$ cat src/rtl/idex_pipe_reg.sv
// idex_pipe_reg
//   ID/EX pipeline register for the pipelined MIPS core. Carries a packed
//   control word, NUM_DATA data words and the rs/rt/rd specifiers from decode
//   to execute. It also tracks whether the EX-stage slot holds a real
//   instruction, holds its contents on stall, and inserts a bubble on flush.
//   It detects load-use hazards and tells upstream stages to freeze.
//
// Ports
//   clk, rst              rising-edge clock, synchronous active-high reset
//   id_valid              decode stage holds a real instruction
//   id_ctrl               decoded control word (CTRL_W bits)
//   id_data               NUM_DATA packed words, word k at [k*DATA_W +: DATA_W]
//   id_rs/id_rt/id_rd     register specifiers from decode
//   stall                 downstream hold request (register keeps contents)
//   flush                 squash request (inserts a bubble)
//   ex_valid/ex_ctrl/ex_data/ex_rs/ex_rt/ex_rd   registered EX-stage copy
//   lu_stall              combinational load-use hazard flag to upstream
//   perf_bubble_cnt       bubbles inserted (wraps)
//   perf_stall_cnt        cycles held by stall (wraps)
//
// Build option
//   IDEX_PERF_CNT_EN      when defined, the performance counters are built.
//                         When it is undefined, both counter outputs read 0.

module idex_pipe_reg #(
    parameter int unsigned DATA_W      = 32,
    parameter int unsigned NUM_DATA    = 4,
    parameter int unsigned CTRL_W      = 9,
    parameter int unsigned MEMREAD_BIT = 3,
    parameter int unsigned REG_W       = 5,
    parameter int unsigned CNT_W       = 16
) (
    input  logic                       clk,
    input  logic                       rst,
    input  logic                       id_valid,
    input  logic [CTRL_W-1:0]          id_ctrl,
    input  logic [NUM_DATA*DATA_W-1:0] id_data,
    input  logic [REG_W-1:0]           id_rs,
    input  logic [REG_W-1:0]           id_rt,
    input  logic [REG_W-1:0]           id_rd,
    input  logic                       stall,
    input  logic                       flush,
    output logic                       ex_valid,
    output logic [CTRL_W-1:0]          ex_ctrl,
    output logic [NUM_DATA*DATA_W-1:0] ex_data,
    output logic [REG_W-1:0]           ex_rs,
    output logic [REG_W-1:0]           ex_rt,
    output logic [REG_W-1:0]           ex_rd,
    output logic                       lu_stall,
    output logic [CNT_W-1:0]           perf_bubble_cnt,
    output logic [CNT_W-1:0]           perf_stall_cnt
);

    localparam int unsigned DW = NUM_DATA * DATA_W;

    typedef enum logic [1:0] {
        ACT_LOAD,
        ACT_HOLD,
        ACT_BUBBLE
    } act_e;

    act_e              act;

    logic              ex_valid_q, ex_valid_d;
    logic [CTRL_W-1:0] ex_ctrl_q,  ex_ctrl_d;
    logic [DW-1:0]     ex_data_q,  ex_data_d;
    logic [REG_W-1:0]  ex_rs_q,    ex_rs_d;
    logic [REG_W-1:0]  ex_rt_q,    ex_rt_d;
    logic [REG_W-1:0]  ex_rd_q,    ex_rd_d;

    // A load in EX whose destination (rt) feeds the instruction in ID.
    // Writes to $zero never create a dependency.
    assign lu_stall = id_valid & ex_valid_q & ex_ctrl_q[MEMREAD_BIT] &
                      (ex_rt_q != '0) &
                      ((ex_rt_q == id_rs) | (ex_rt_q == id_rt));

    // Flush beats stall, and stall beats the load-use bubble. While stalled,
    // the hazard stays visible so that upstream remains frozen.
    always_comb begin
        if (flush)         act = ACT_BUBBLE;
        else if (stall)    act = ACT_HOLD;
        else if (lu_stall) act = ACT_BUBBLE;
        else               act = ACT_LOAD;
    end

    always_comb begin
        ex_valid_d = ex_valid_q;
        ex_ctrl_d  = ex_ctrl_q;
        ex_data_d  = ex_data_q;
        ex_rs_d    = ex_rs_q;
        ex_rt_d    = ex_rt_q;
        ex_rd_d    = ex_rd_q;
        case (act)
            ACT_LOAD: begin
                ex_valid_d = id_valid;
                ex_ctrl_d  = id_ctrl;
                ex_data_d  = id_data;
                ex_rs_d    = id_rs;
                ex_rt_d    = id_rt;
                ex_rd_d    = id_rd;
            end
            // A bubble clears only valid and control. The data and specifiers
            // are kept, because a zero control word makes them inert.
            ACT_BUBBLE: begin
                ex_valid_d = 1'b0;
                ex_ctrl_d  = '0;
            end
            default: ;
        endcase
    end

    always_ff @(posedge clk) begin
        if (rst) begin
            ex_valid_q <= 1'b0;
            ex_ctrl_q  <= '0;
            ex_data_q  <= '0;
            ex_rs_q    <= '0;
            ex_rt_q    <= '0;
            ex_rd_q    <= '0;
        end else begin
            ex_valid_q <= ex_valid_d;
            ex_ctrl_q  <= ex_ctrl_d;
            ex_data_q  <= ex_data_d;
            ex_rs_q    <= ex_rs_d;
            ex_rt_q    <= ex_rt_d;
            ex_rd_q    <= ex_rd_d;
        end
    end

    assign ex_valid = ex_valid_q;
    assign ex_ctrl  = ex_ctrl_q;
    assign ex_data  = ex_data_q;
    assign ex_rs    = ex_rs_q;
    assign ex_rt    = ex_rt_q;
    assign ex_rd    = ex_rd_q;

`ifdef IDEX_PERF_CNT_EN
    logic [CNT_W-1:0] bubble_cnt_q, bubble_cnt_d;
    logic [CNT_W-1:0] stall_cnt_q,  stall_cnt_d;

    // Counters wrap naturally at 2^CNT_W.
    always_comb begin
        bubble_cnt_d = bubble_cnt_q + CNT_W'(act == ACT_BUBBLE);
        stall_cnt_d  = stall_cnt_q  + CNT_W'(act == ACT_HOLD);
    end

    always_ff @(posedge clk) begin
        if (rst) begin
            bubble_cnt_q <= '0;
            stall_cnt_q  <= '0;
        end else begin
            bubble_cnt_q <= bubble_cnt_d;
            stall_cnt_q  <= stall_cnt_d;
        end
    end

    assign perf_bubble_cnt = bubble_cnt_q;
    assign perf_stall_cnt  = stall_cnt_q;
`else
    assign perf_bubble_cnt = '0;
    assign perf_stall_cnt  = '0;
`endif

endmodule
$ cat config.mk
export PLATFORM = ihp-sg13g2
export DESIGN_NAME = idex_pipe_reg
export DESIGN_NICKNAME = d
export VERILOG_FILES = /design/src/rtl/idex_pipe_reg.sv
export SDC_FILE = /design/constraint.sdc
export NUM_CORES = 1
export LEC_CHECK = 0
export BUFFER_PORTS_ARGS = -buffer_cell sg13g2_buf_2
export CORE_MARGIN = 20
export CORE_UTILIZATION = 54
export DETAILED_ROUTE_END_ITERATION = 10
export MAX_ROUTING_LAYER = Metal4
export PLACE_DENSITY = 0.82
export SYNTH_ARGS = -nofsm -noshare
export SYNTH_HDL_FRONTEND = slang
export SYNTH_SLANG_ARGS = --single-unit
$ cat constraint.sdc
create_clock -name clk -period 1.3 [get_ports clk]
set_input_delay 0.065 -clock clk [delete_from_list [all_inputs] [get_ports clk]]
set_output_delay 0.065 -clock clk [all_outputs]
set_load 0.01 [all_outputs]
==> results of run 1 <==
layout make-up:
class,instances,area [sq um]
clock inverters,7,38.1
inverters,154,838
fillers,1093,5850
multi-input cells,902,8780
tie cells,185,1340
clock buffers,49,1500
repair buffers,748,8910
flip-flops and latches,153,7500
synthesized netlist by cell type:
master and instances:
nand2_1 153, tielo 1, nand3b_1 143, nand3_1 143
buf_16 3, nand4_1 1, buf_2 39, buf_4 16
xor2_1 10, buf_8 29, nor3_2 2, nor4_2 1
a22oi_1 144, nor2_1 4, nor3_1 144, or2_1 1
and4_1 1, nor2b_1 143, tiehi 1, o21ai_1 11
inv_1 154, buf_1 75, nand2b_1 1, dfrbpq_1 153
flip-flops by register name (all words and copies together) (netlist names):
register	cells
ex_ctrl	9
ex_data	128
ex_rd	5
ex_rs	5
ex_rt	5
ex_valid	1
repair_timing:
action                                  in CTS  in global routing
gates cloned                                 0                  0
hold endpoints to repair                   146                  0
resized for setup                           55                 94
setup buffers                               22                  7
pin swaps                                   11                 44
hold buffers                               148                  0
endpoints found under the setup margin      43                148
logic make-up (layout without fill, tap and decap cells):
logic type	Yosys count	after routing	synth area share (%)
xor gates and xnor gates	10	10	0.762
buffers and inverters	316	958	14.6
and+or+nand+nor	737	737	36.5
AOI/OAI and AO/OA	155	155	8.72
other	2	185	0.0762
DFF	153	153	39.3
stage by stage:
| step | util [%] | setup slack, ns | cell area (sq um) | std cells |
|---|---|---|---|---|
| 3_3_place_gp | 68.3 | 0.0199 | 23700 | 1966 |
| 2_1_floorplan | - | 0.234 | 20400 | 1556 |
| 3_5_place_dp | 68.4 | -0.156 | 23800 | 1971 |
| 5_1_grt | 83.2 | -0.231 | 28900 | 2198 |
| 4_1_cts | 81.1 | -0.0568 | 28200 | 2196 |
| 6_report | 83.2 | -0.148 | 28900 | 2198 |
routing by layer:
layer	routed length [um]	vias up
Metal1	-	6209
Metal2	32200	6301
Metal3	23700	1066
Metal4	7770	0
Metal5	0	-
power groups by stage:
stage          registers, mW  clock network [mW]  logic [mW]
2_1_floorplan           7.08                   0        1.06
3_3_place_gp            7.05                   0        1.79
3_5_place_dp            7.06                   0        1.84
4_1_cts                 7.01                5.37        2.21
5_1_grt                 7.05                5.63        2.59
6_report                7.03                5.41        2.42
worst reg2reg max path: stages (launching register included):
cell and delay, ns:
dfrbpq_2 0.20, xor2_1 0.12, nor3_2 0.10, a22oi_1 0.12
buf_4 0.12, buf_8 0.09, buf_16 0.08, buf_8 0.07
o21ai_1 0.15, buf_4 0.18, o21ai_1 0.09
worst max path at each step:
stage	cells past startpoint	from	end	slack [ns]
after floorplan	8	ex_rt[1]	ex_data[100]	0.23
after global placement	9	ex_rt[1]	ex_data[87]	0.02
after detailed placement	10	ex_rt[1]	ex_rs[1]	-0.16
after CTS	8	ex_rt[3]	lu_stall	-0.06
after global routing	8	ex_rt[3]	lu_stall	-0.23
final	10	ex_rt[3]	ex_ctrl[2]	-0.15
==> flow_metrics.env, run 1 <==
export IMPL_r2r_slack_ns=-0.15
export IMPL_tns_ns=-3.45
export IMPL_core_area_sq_um=34800
export IMPL_busiest_layer="Metal2"
export IMPL_crit_path_start_kind="flip-flop"
export IMPL_min_period_ns=1.45
export IMPL_die_w_um=228
export IMPL_slew_violations=0
export IMPL_switching_share_pct=20.4
export IMPL_critPathSlowestCell="dfrbpq_2"
export IMPL_endpoint_kind="flip-flop"
export IMPL_worstReg2RegStart="ex_rt[3]"
export IMPL_syn_area_sq_um=19100
export IMPL_clk_pin_slew_ns=0.03
export IMPL_start_util_pct=54.8
export IMPL_yosysUniqueCellTypes=24
export IMPL_gp_congestion=0.747
export IMPL_drt_iter0_markers=1404
export IMPL_wl_per_cell_um=29.0
export IMPL_p_seq_share_pct=47.3
export IMPL_synthCells=1373
export IMPL_antenna_found_initial=0
export IMPL_io_pins=343
export IMPL_grt_pass1_wl_um=91700
export IMPL_finalNetCount=2350
export IMPL_first_pass_iters=7
export IMPL_finClkSkew_ns=0.00612
export IMPL_final_cell_mix="352 x buf_2, 163 x buf_1, 161 x inv_1, 153 x tiehi, 151 x nand2_1"
export IMPL_dieArea_sq_um=51900
export IMPL_ant_nets=0
export IMPL_ys_seq_area_share_pct=39.3
export IMPL_grt_max_degree=17
export IMPL_clk_path_buf_depth=3
export IMPL_cts_buffers=49
export IMPL_grt_use_metal3_pct=19.7
export IMPL_ir_worst_vdd_mv=11.8
export IMPL_routed_wirelength_um=63700
export IMPL_cts_root_buf="buf_8"
export IMPL_cp_max_fo=8
export IMPL_p_int_mw=11.8
export IMPL_worst_slack_ns=-0.148
export IMPL_worstReg2RegEnd="ex_ctrl[2]"
export IMPL_cts_tree="built"
export IMPL_die_h_um=228
export IMPL_n_antenna_cell=0
export IMPL_hold_viol=0
export IMPL_setup_viol=96
export IMPL_route_detailed_drc=0
export IMPL_power_density_nw_per_um2=514
export IMPL_status="finished, violations left"
export IMPL_p_leak_nw=686
export IMPL_grt_use_total_pct=21.1
export IMPL_whs_path_depth=5
export IMPL_crit_family="buffers and inverters"
export IMPL_grt_use_metal2_pct=41.5
export IMPL_yosysTopAreaCell="dfrbpq_1"
export IMPL_first_global_vias=12700
export IMPL_slew_headroom_pct=90.0
export IMPL_rows=49
export IMPL_crit_arrival_ns=1.69
export IMPL_tap_cell_count=0
export IMPL_drv_fanout=1
export IMPL_cts_sinks=153
export IMPL_final_common_cell="buf_2"
export IMPL_max_freq_mhz=691
export IMPL_synth_area_leaders="dfrbpq_1 39%, nand3b_1 9.5%, a22oi_1 8.2%"
export IMPL_fin_crit_sh_pct=111
export IMPL_port_buffer_count=310
export IMPL_min_to="ex_rs[0]"
export IMPL_clk_latency_ns=0.37
export IMPL_max_stage_delay_ns=0.20
export IMPL_hold_class="in2reg"
export IMPL_metal4_usage_pct=2.30
export IMPL_synth_area_per_cell_sq_um=13.9
export IMPL_clkPwrFrac_pct=36.4
export IMPL_power_switching_mw=3.03
export IMPL_dpl_hpwl_um=40000
export IMPL_ys_ff_latch=153
export IMPL_p_total_mw=14.9
export IMPL_comb_power_share_pct=16.3
export IMPL_yosysWarnings=1
export IMPL_cap_violations=0
export IMPL_reg2reg_depth=10
export IMPL_routed_via_count=13600
export IMPL_worst_pin_slew_ns=0.252
export IMPL_crit_buf_inv=5
export IMPL_drive_gt1_share_pct=22.7
export IMPL_area_delta_synth_final_pct=51.7
export IMPL_viasPerCell=6.18
export IMPL_violations="max-fanout violations, negative setup slack"
export IMPL_rsz0062_at_grt="yes"
export IMPL_synth_top_area_share_pct=39.3
export IMPL_required_ns=1.54
export IMPL_overflow=0
export IMPL_path_cells="xor2_1 -> nor3_2 -> a22oi_1 -> buf_4 -> buf_8 -> buf_16 -> buf_8 -> o21ai_1 -> buf_4 -> o21ai_1"
export IMPL_holdCritStartpoint="id_rs[0]"
export IMPL_hold_slack_ns=0.0112
export IMPL_crit_type="reg2reg"
export IMPL_h_tree_depth=5
(Power assumes the default switching activity.)
==> run 2, diff against run 1 <==
--- a/config.mk
+++ b/config.mk
@@ -5,12 +5,14 @@
 export SDC_FILE = /design/constraint.sdc
 export NUM_CORES = 1
 export LEC_CHECK = 0
+export ABC_AREA = 1
 export BUFFER_PORTS_ARGS = -buffer_cell sg13g2_buf_2
 export CORE_MARGIN = 20
-export CORE_UTILIZATION = 54
+export CORE_UTILIZATION = 30
 export DETAILED_ROUTE_END_ITERATION = 10
 export MAX_ROUTING_LAYER = Metal4
-export PLACE_DENSITY = 0.82
+export PLACE_DENSITY = 0.51
+export SLEW_MARGIN = 25
 export SYNTH_ARGS = -nofsm -noshare
 export SYNTH_HDL_FRONTEND = slang
 export SYNTH_SLANG_ARGS = --single-unit
==> run 2 against run 1 <==
  * The flow still finishes with violations (max-fanout violations, negative setup slack)
  * Final area fell by 13%
  * Non-clock buffer count fell by 101
  * Flip-flop and latch count did not move
  * Critical path type unchanged
  * Highest routed layer unchanged
==> flow_metrics.env, run 2 <==
export IMPL_status="finished, violations left"
export IMPL_viasPerCell=4.71
export IMPL_slew_headroom_pct=89.9
export IMPL_overflow=0
export IMPL_min_to="ex_data[124]"
export IMPL_wl_metal2_um=22600
export IMPL_slew_violations=0
export IMPL_synthCells=1043
export IMPL_whs_path_depth=5
export IMPL_rows=59
export IMPL_die_h_um=269
export IMPL_synthFlopType="dfrbpq_1"
export IMPL_routed_via_count=8538
export IMPL_antenna_found_initial=0
export IMPL_cts_root_buf="buf_8"
export IMPL_clk_latency_ns=0.37
export IMPL_wl_metal4_um=354
export IMPL_cts_tree="built"
export IMPL_cp_common_cell="buf_4"
export IMPL_first_pass_iters=5
export IMPL_drt_iter0_markers=270
export IMPL_hold_viol=0
export IMPL_yosysUniqueCellTypes=19
export IMPL_dpl_cell_count=1589
export IMPL_muxShareOfSynthArea_pct=0
export IMPL_synth_area_leaders="dfrbpq_1 48%, a21oi_1 8.9%, nand3_1 8.9%"
export IMPL_die_w_um=269
export IMPL_p_total_mw=13.8
export IMPL_grt_pass1_wl_um=63800
export IMPL_tap_cell_count=0
export IMPL_crit_path_start_kind="flip-flop"
export IMPL_setup_viol=31
export IMPL_final_cell_mix="337 x buf_2, 154 x nand3_1, 154 x dlygate4sd3_1, 153 x tiehi, 151 x inv_1"
export IMPL_syn_area_sq_um=15700
export IMPL_first_global_vias=9277
export IMPL_wl_per_cell_um=23.8
export IMPL_critPathSlowestCell="dfrbpq_2"
export IMPL_largest_reg_flops=128
export IMPL_finalNetCount=1966
export IMPL_routed_wirelength_um=43100
export IMPL_port_buffer_count=310
export IMPL_max_freq_mhz=740
export IMPL_final_cells=1814
export IMPL_cp_max_fo=8
export IMPL_cts_sinks=153
export IMPL_synth_comb_area_leader="simple AND/OR/NAND/NOR gates"
export IMPL_endpoint_kind="flip-flop"
export IMPL_crit_family="buffers and inverters"
export IMPL_metal3WireLength_um=20100
export IMPL_io_pins=343
export IMPL_fin_crit_sh_pct=104
export IMPL_crit_arrival_ns=1.60
export IMPL_synthSimpleGateAreaFrac_pct=26.9
export IMPL_dieArea_sq_um=72100
export IMPL_crit_buf_inv=6
export IMPL_fillers=3000
export IMPL_cts_buffers=49
export IMPL_worstReg2RegEnd="ex_data[69]"
export IMPL_r2r_slack_ns=-0.05
export IMPL_grt_max_degree=17
export IMPL_final_common_cell="buf_2"
export IMPL_ir_worst_vdd_mv=19.7
export IMPL_drv_fanout=1
export IMPL_ys_ff_latch=153
export IMPL_synth_top_area_share_pct=47.8
export IMPL_max_stage_delay_ns=0.20
export IMPL_start_util_pct=30.8
export IMPL_final_util_pct=49.5
export IMPL_synthXorXnorAreaFrac_pct=0.926
export IMPL_required_ns=1.55
export IMPL_fin_area_sq_um=25100
export IMPL_ant_nets=0
export IMPL_area_delta_synth_final_pct=60.4
export IMPL_dpl_hpwl_um=33100
export IMPL_core_area_sq_um=50800
export IMPL_clk_pin_slew_ns=0.03
export IMPL_placed_area_sq_um=19900
export IMPL_cap_violations=0
export IMPL_reg2reg_depth=12
export IMPL_holdCritStartpoint="id_data[124]"
export IMPL_h_tree_depth=5
export IMPL_clk_path_buf_depth=3
export IMPL_synth_area_per_cell_sq_um=15.0
export IMPL_power_density_nw_per_um2=548
export IMPL_worstReg2RegStart="ex_rt[0]"
export IMPL_yosys_top_cells_count="154 x a21oi_1, 154 x nand3_1, 153 x dfrbpq_1"
export IMPL_n_antenna_cell=0
export IMPL_worst_pin_slew_ns=0.254
export IMPL_min_period_ns=1.35
export IMPL_path_cells="buf_1 -> nor3_2 -> a21oi_2 -> nand2_2 -> buf_8 -> buf_4 -> buf_8 -> buf_4 -> buf_4 -> nand3_1 -> nand2_2 -> nor2_2"
export IMPL_gp_congestion=0.725
export IMPL_hold_class="in2reg"
export IMPL_tns_ns=-0.766
export IMPL_rsz0062_at_grt="yes"
export IMPL_grt_use_total_pct=10.5
export IMPL_yosysTopAreaCell="dfrbpq_1"
export IMPL_synth_compound_area_share_pct=8.91
export IMPL_worst_slack_ns=-0.0513
export IMPL_drive_gt1_share_pct=35.7
export IMPL_p_leak_nw=1800
export IMPL_yosysWarnings=1
export IMPL_crit_type="reg2reg"
export IMPL_violations="max-fanout violations, negative setup slack"
export IMPL_ys_seq_area_share_pct=47.8
export IMPL_route_detailed_drc=0
export IMPL_finClkSkew_ns=0.00510
run 2: repair_timing:
item	4_1_cts	5_1_grt
hold buffers	154	0
setup buffers	7	9
gates cloned	0	0
endpoints found under the hold margin	151	0
setup endpoints to repair	117	137
gates resized for setup	39	89
pin swaps	19	29
run 2: logic make-up after synthesis:
| logic type | after synthesis |
|---|---|
| xor gates and xnor gates | 10 |
| other | 2 |
| AOI/OAI and AO/OA | 154 |
| and+or+nand+nor | 464 |
| buffers and inverters | 260 |
| DFF | 153 |
run 2: worst max path at each step:
stage,from,end,slack (ns),cells past startpoint
after global placement,ex_rt[0],ex_data[99],0.008,10
after detailed placement,ex_rt[0],ex_data[66],-0.18,11
after floorplan,ex_rt[0],ex_data[50],0.18,12
after CTS,ex_rt[2],lu_stall,-0.09,11
after global routing,ex_rt[3],lu_stall,-0.16,11
final,ex_rt[0],ex_data[69],-0.05,12
run 2: worst reg2reg max path: stages, from the launching register on:
cell and delay, ns:
dfrbpq_2 0.20, buf_1 0.09, nor3_2 0.12, a21oi_2 0.09, nand2_2 0.07, buf_8 0.09, buf_4 0.12, buf_8 0.10
buf_4 0.09, buf_4 0.11, nand3_1 0.09, nand2_2 0.05, nor2_2 0.03
run 2: per-stage QoR:
stage / worst slack [ns] / hold WS (ns)
after global placement: 0.00787 / 0.235
after global routing: -0.156 / 0.000893
final: -0.0513 / 0.00748
after floorplan: 0.176 / 0.179
after detailed placement: -0.176 / 0.234
after CTS: -0.0935 / 0.00247
run 2: layout make-up:
cell class | count | area [sq um] | share of cell area (%)
clock buffers | 49 | 1500 | 5.98
clock inverters | 7 | 38.1 | 0.152
tie cells | 185 | 1340 | 5.34
multi-input cells | 628 | 5920 | 23.5
flip-flops and latches | 153 | 7500 | 29.8
inverters | 145 | 802 | 3.19
repair buffers | 647 | 8040 | 32.0
run 2: power by group:
part,switching [mW],internal [mW],total [mW]
Clock,1.72,3.66,5.38
Combinational,0.754,0.811,1.56
Sequential,0.112,6.72,6.83
Total,2.58,11.2,13.8
run 2: per-layer routing:
metal   GRT usage, %  share of wire [%]  up-vias
Metal5             -                  0        -
Metal4         0.107               0.82        0
Metal3          13.0                 47       49
Metal2          17.8                 53     3769
Metal1             -                  -     4720
==> run 3, diff against run 2 <==
--- a/config.mk
+++ b/config.mk
@@ -5,13 +5,13 @@
 export SDC_FILE = /design/constraint.sdc
 export NUM_CORES = 1
 export LEC_CHECK = 0
-export ABC_AREA = 1
 export BUFFER_PORTS_ARGS = -buffer_cell sg13g2_buf_2
+export CORE_ASPECT_RATIO = 1.25
 export CORE_MARGIN = 20
 export CORE_UTILIZATION = 30
 export DETAILED_ROUTE_END_ITERATION = 10
 export MAX_ROUTING_LAYER = Metal4
-export PLACE_DENSITY = 0.51
+export PLACE_DENSITY = 0.58
 export SLEW_MARGIN = 25
 export SYNTH_ARGS = -nofsm -noshare
 export SYNTH_HDL_FRONTEND = slang
==> run 3 against run 2 <==
  * The flow still finishes with violations (max-fanout violations, negative setup slack)
  * Flip-flop and latch count unchanged
  * Core utilization decreased by 1.0 points
  * Maximum frequency decreased by 5.1%
  * First-iteration DRC count increased by 98%
  * Combinational power grew 71%
  * Clock skew is 0.015 ns higher
  * Die area increased by 18%
  * Critical path type unchanged
  * Critical endpoint is now ex_rt[1]
==> flow_metrics.env, run 3 (synthesized netlist as in run 1, its figures left out) <==
export IMPL_viasPerCell=5.44
export IMPL_cts_buffers=49
export IMPL_hold_slack_ns=0.0580
export IMPL_required_ns=1.57
export IMPL_clk_pin_slew_ns=0.03
export IMPL_final_util_pct=48.4
export IMPL_endpoint_kind="flip-flop"
export IMPL_cts_tree="built"
export IMPL_worst_slack_ns=-0.124
export IMPL_fin_crit_sh_pct=110
export IMPL_fin_area_sq_um=30100
export IMPL_rows=73
export IMPL_area_delta_synth_final_pct=57.8
export IMPL_power_density_nw_per_um2=501
export IMPL_worst_pin_slew_ns=0.279
export IMPL_routed_via_count=12000
export IMPL_wl_per_cell_um=25.4
export IMPL_grt_pass1_wl_um=83100
export IMPL_crit_arrival_ns=1.69
export IMPL_cts_sinks=153
export IMPL_io_pins=343
export IMPL_drt_iter0_markers=535
export IMPL_first_global_vias=12200
export IMPL_reg2reg_depth=12
export IMPL_overflow=0
export IMPL_r2r_slack_ns=-0.12
export IMPL_dpl_hpwl_um=42100
export IMPL_ant_nets=0
export IMPL_fillers=3607
export IMPL_grt_max_degree=17
export IMPL_largest_reg_flops=128
export IMPL_setup_viol=99
export IMPL_n_antenna_cell=0
export IMPL_cap_violations=0
export IMPL_tap_cell_count=0
export IMPL_cts_root_buf="buf_8"
export IMPL_dieArea_sq_um=85400
export IMPL_finClkSkew_ns=0.0197
export IMPL_max_stage_delay_ns=0.20
export IMPL_tns_ns=-3.69
export IMPL_whs_path_depth=6
export IMPL_drv_fanout=1
export IMPL_finalNetCount=2354
export IMPL_cp_common_cell="buf_16"
export IMPL_port_buffer_count=310
export IMPL_core_area_sq_um=62100
export IMPL_status="finished, violations left"
export IMPL_crit_type="reg2reg"
export IMPL_min_to="ex_ctrl[7]"
export IMPL_final_common_cell="buf_2"
export IMPL_final_cell_mix="362 x buf_2, 161 x inv_1, 155 x dlygate4sd3_1, 153 x tiehi, 148 x dfrbpq_1"
export IMPL_path_cells="xor2_1 -> nor3_2 -> a22oi_1 -> buf_1 -> buf_2 -> buf_16 -> buf_8 -> buf_8 -> buf_16 -> buf_16 -> nand3b_1 -> nand3_1"
export IMPL_holdCritStartpoint="stall"
export IMPL_antenna_found_initial=0
export IMPL_route_detailed_drc=0
export IMPL_ir_worst_vdd_mv=13.0
export IMPL_start_util_pct=30.7
export IMPL_grt_use_total_pct=11.5
export IMPL_slew_violations=0
export IMPL_critPathSlowestCell="dfrbpq_2"
export IMPL_cp_max_fo=8
export IMPL_p_leak_nw=2260
export IMPL_max_freq_mhz=702
export IMPL_h_tree_depth=5
export IMPL_drive_gt1_share_pct=24.3
export IMPL_slew_headroom_pct=88.9
export IMPL_clk_path_buf_depth=3
export IMPL_die_h_um=322
export IMPL_worstReg2RegStart="ex_rt[4]"
export IMPL_hold_viol=0
export IMPL_crit_path_start_kind="flip-flop"
export IMPL_die_w_um=265
export IMPL_violations="max-fanout violations, negative setup slack"
export IMPL_placed_area_sq_um=23900
export IMPL_gp_congestion=0.740
export IMPL_hold_class="in2reg"
export IMPL_pre_cts_slack_ns=-0.136
export IMPL_first_pass_iters=5
export IMPL_worstReg2RegEnd="ex_rt[1]"
export IMPL_routed_wirelength_um=55900
export IMPL_clk_latency_ns=0.39
export IMPL_rsz0062_at_grt="yes"
export IMPL_min_period_ns=1.42
## run 3: repair_timing
action	CTS	global route
pin swaps	10	93
resized for setup	46	137
setup buffers	11	28
hold buffers	155	0
hold endpoints to repair	153	0
endpoints found under the setup margin	50	154
## run 3: area by class of cell
class	count	area, sq um	share of cell area, %
multi-input cells	902	8800	29.2
tie cells	185	1340	4.46
clock inverters	7	38.1	0.127
flip-flops and latches	153	7500	24.9
inverters	154	838	2.79
repair buffers	752	10100	33.5
clock buffers	49	1500	5.00
## run 3: stage by stage
step                      cells  total power, mW
after floorplan            1556             8.14
after CTS                  2181             14.8
final                      2202             15.1
after global placement     1958             8.95
after detailed placement   1959             8.98
after global routing       2202             15.7
## run 3: worst max-delay path by stage
stage | from | end | slack [ns] | cells after the start
2_1_floorplan | ex_rt[1] | ex_data[100] | 0.23 | 8
3_3_place_gp | ex_rt[4] | ex_data[117] | -0.01 | 8
3_5_place_dp | ex_rt[1] | ex_data[55] | -0.14 | 10
4_1_cts | ex_rt[3] | lu_stall | -0.10 | 8
5_1_grt | ex_rt[3] | lu_stall | -0.21 | 8
6_report | ex_rt[4] | ex_rt[1] | -0.12 | 12
## run 3: where the power goes
part / switching, mW / internal, mW
logic: 1.07 / 1.60
clock network: 1.72 / 3.67
registers: 0.151 / 6.86
## run 3: per-layer routing
layer   GRT usage [%]  vias up  wire [um]
Metal3           12.8      312      23700
Metal4          0.458        0       2150
Metal5              -        -          0
Metal2           20.8     5452      30000
Metal1              -     6213          -
## run 3: worst max-delay path, delay by kind of cell (launching register included)
family / cells / cell delay, ns
flops: 1 / 0.20
buf+inv: 7 / 0.59
compound gates: 1 / 0.13
xor+xnor: 1 / 0.11
simple gates: 3 / 0.27
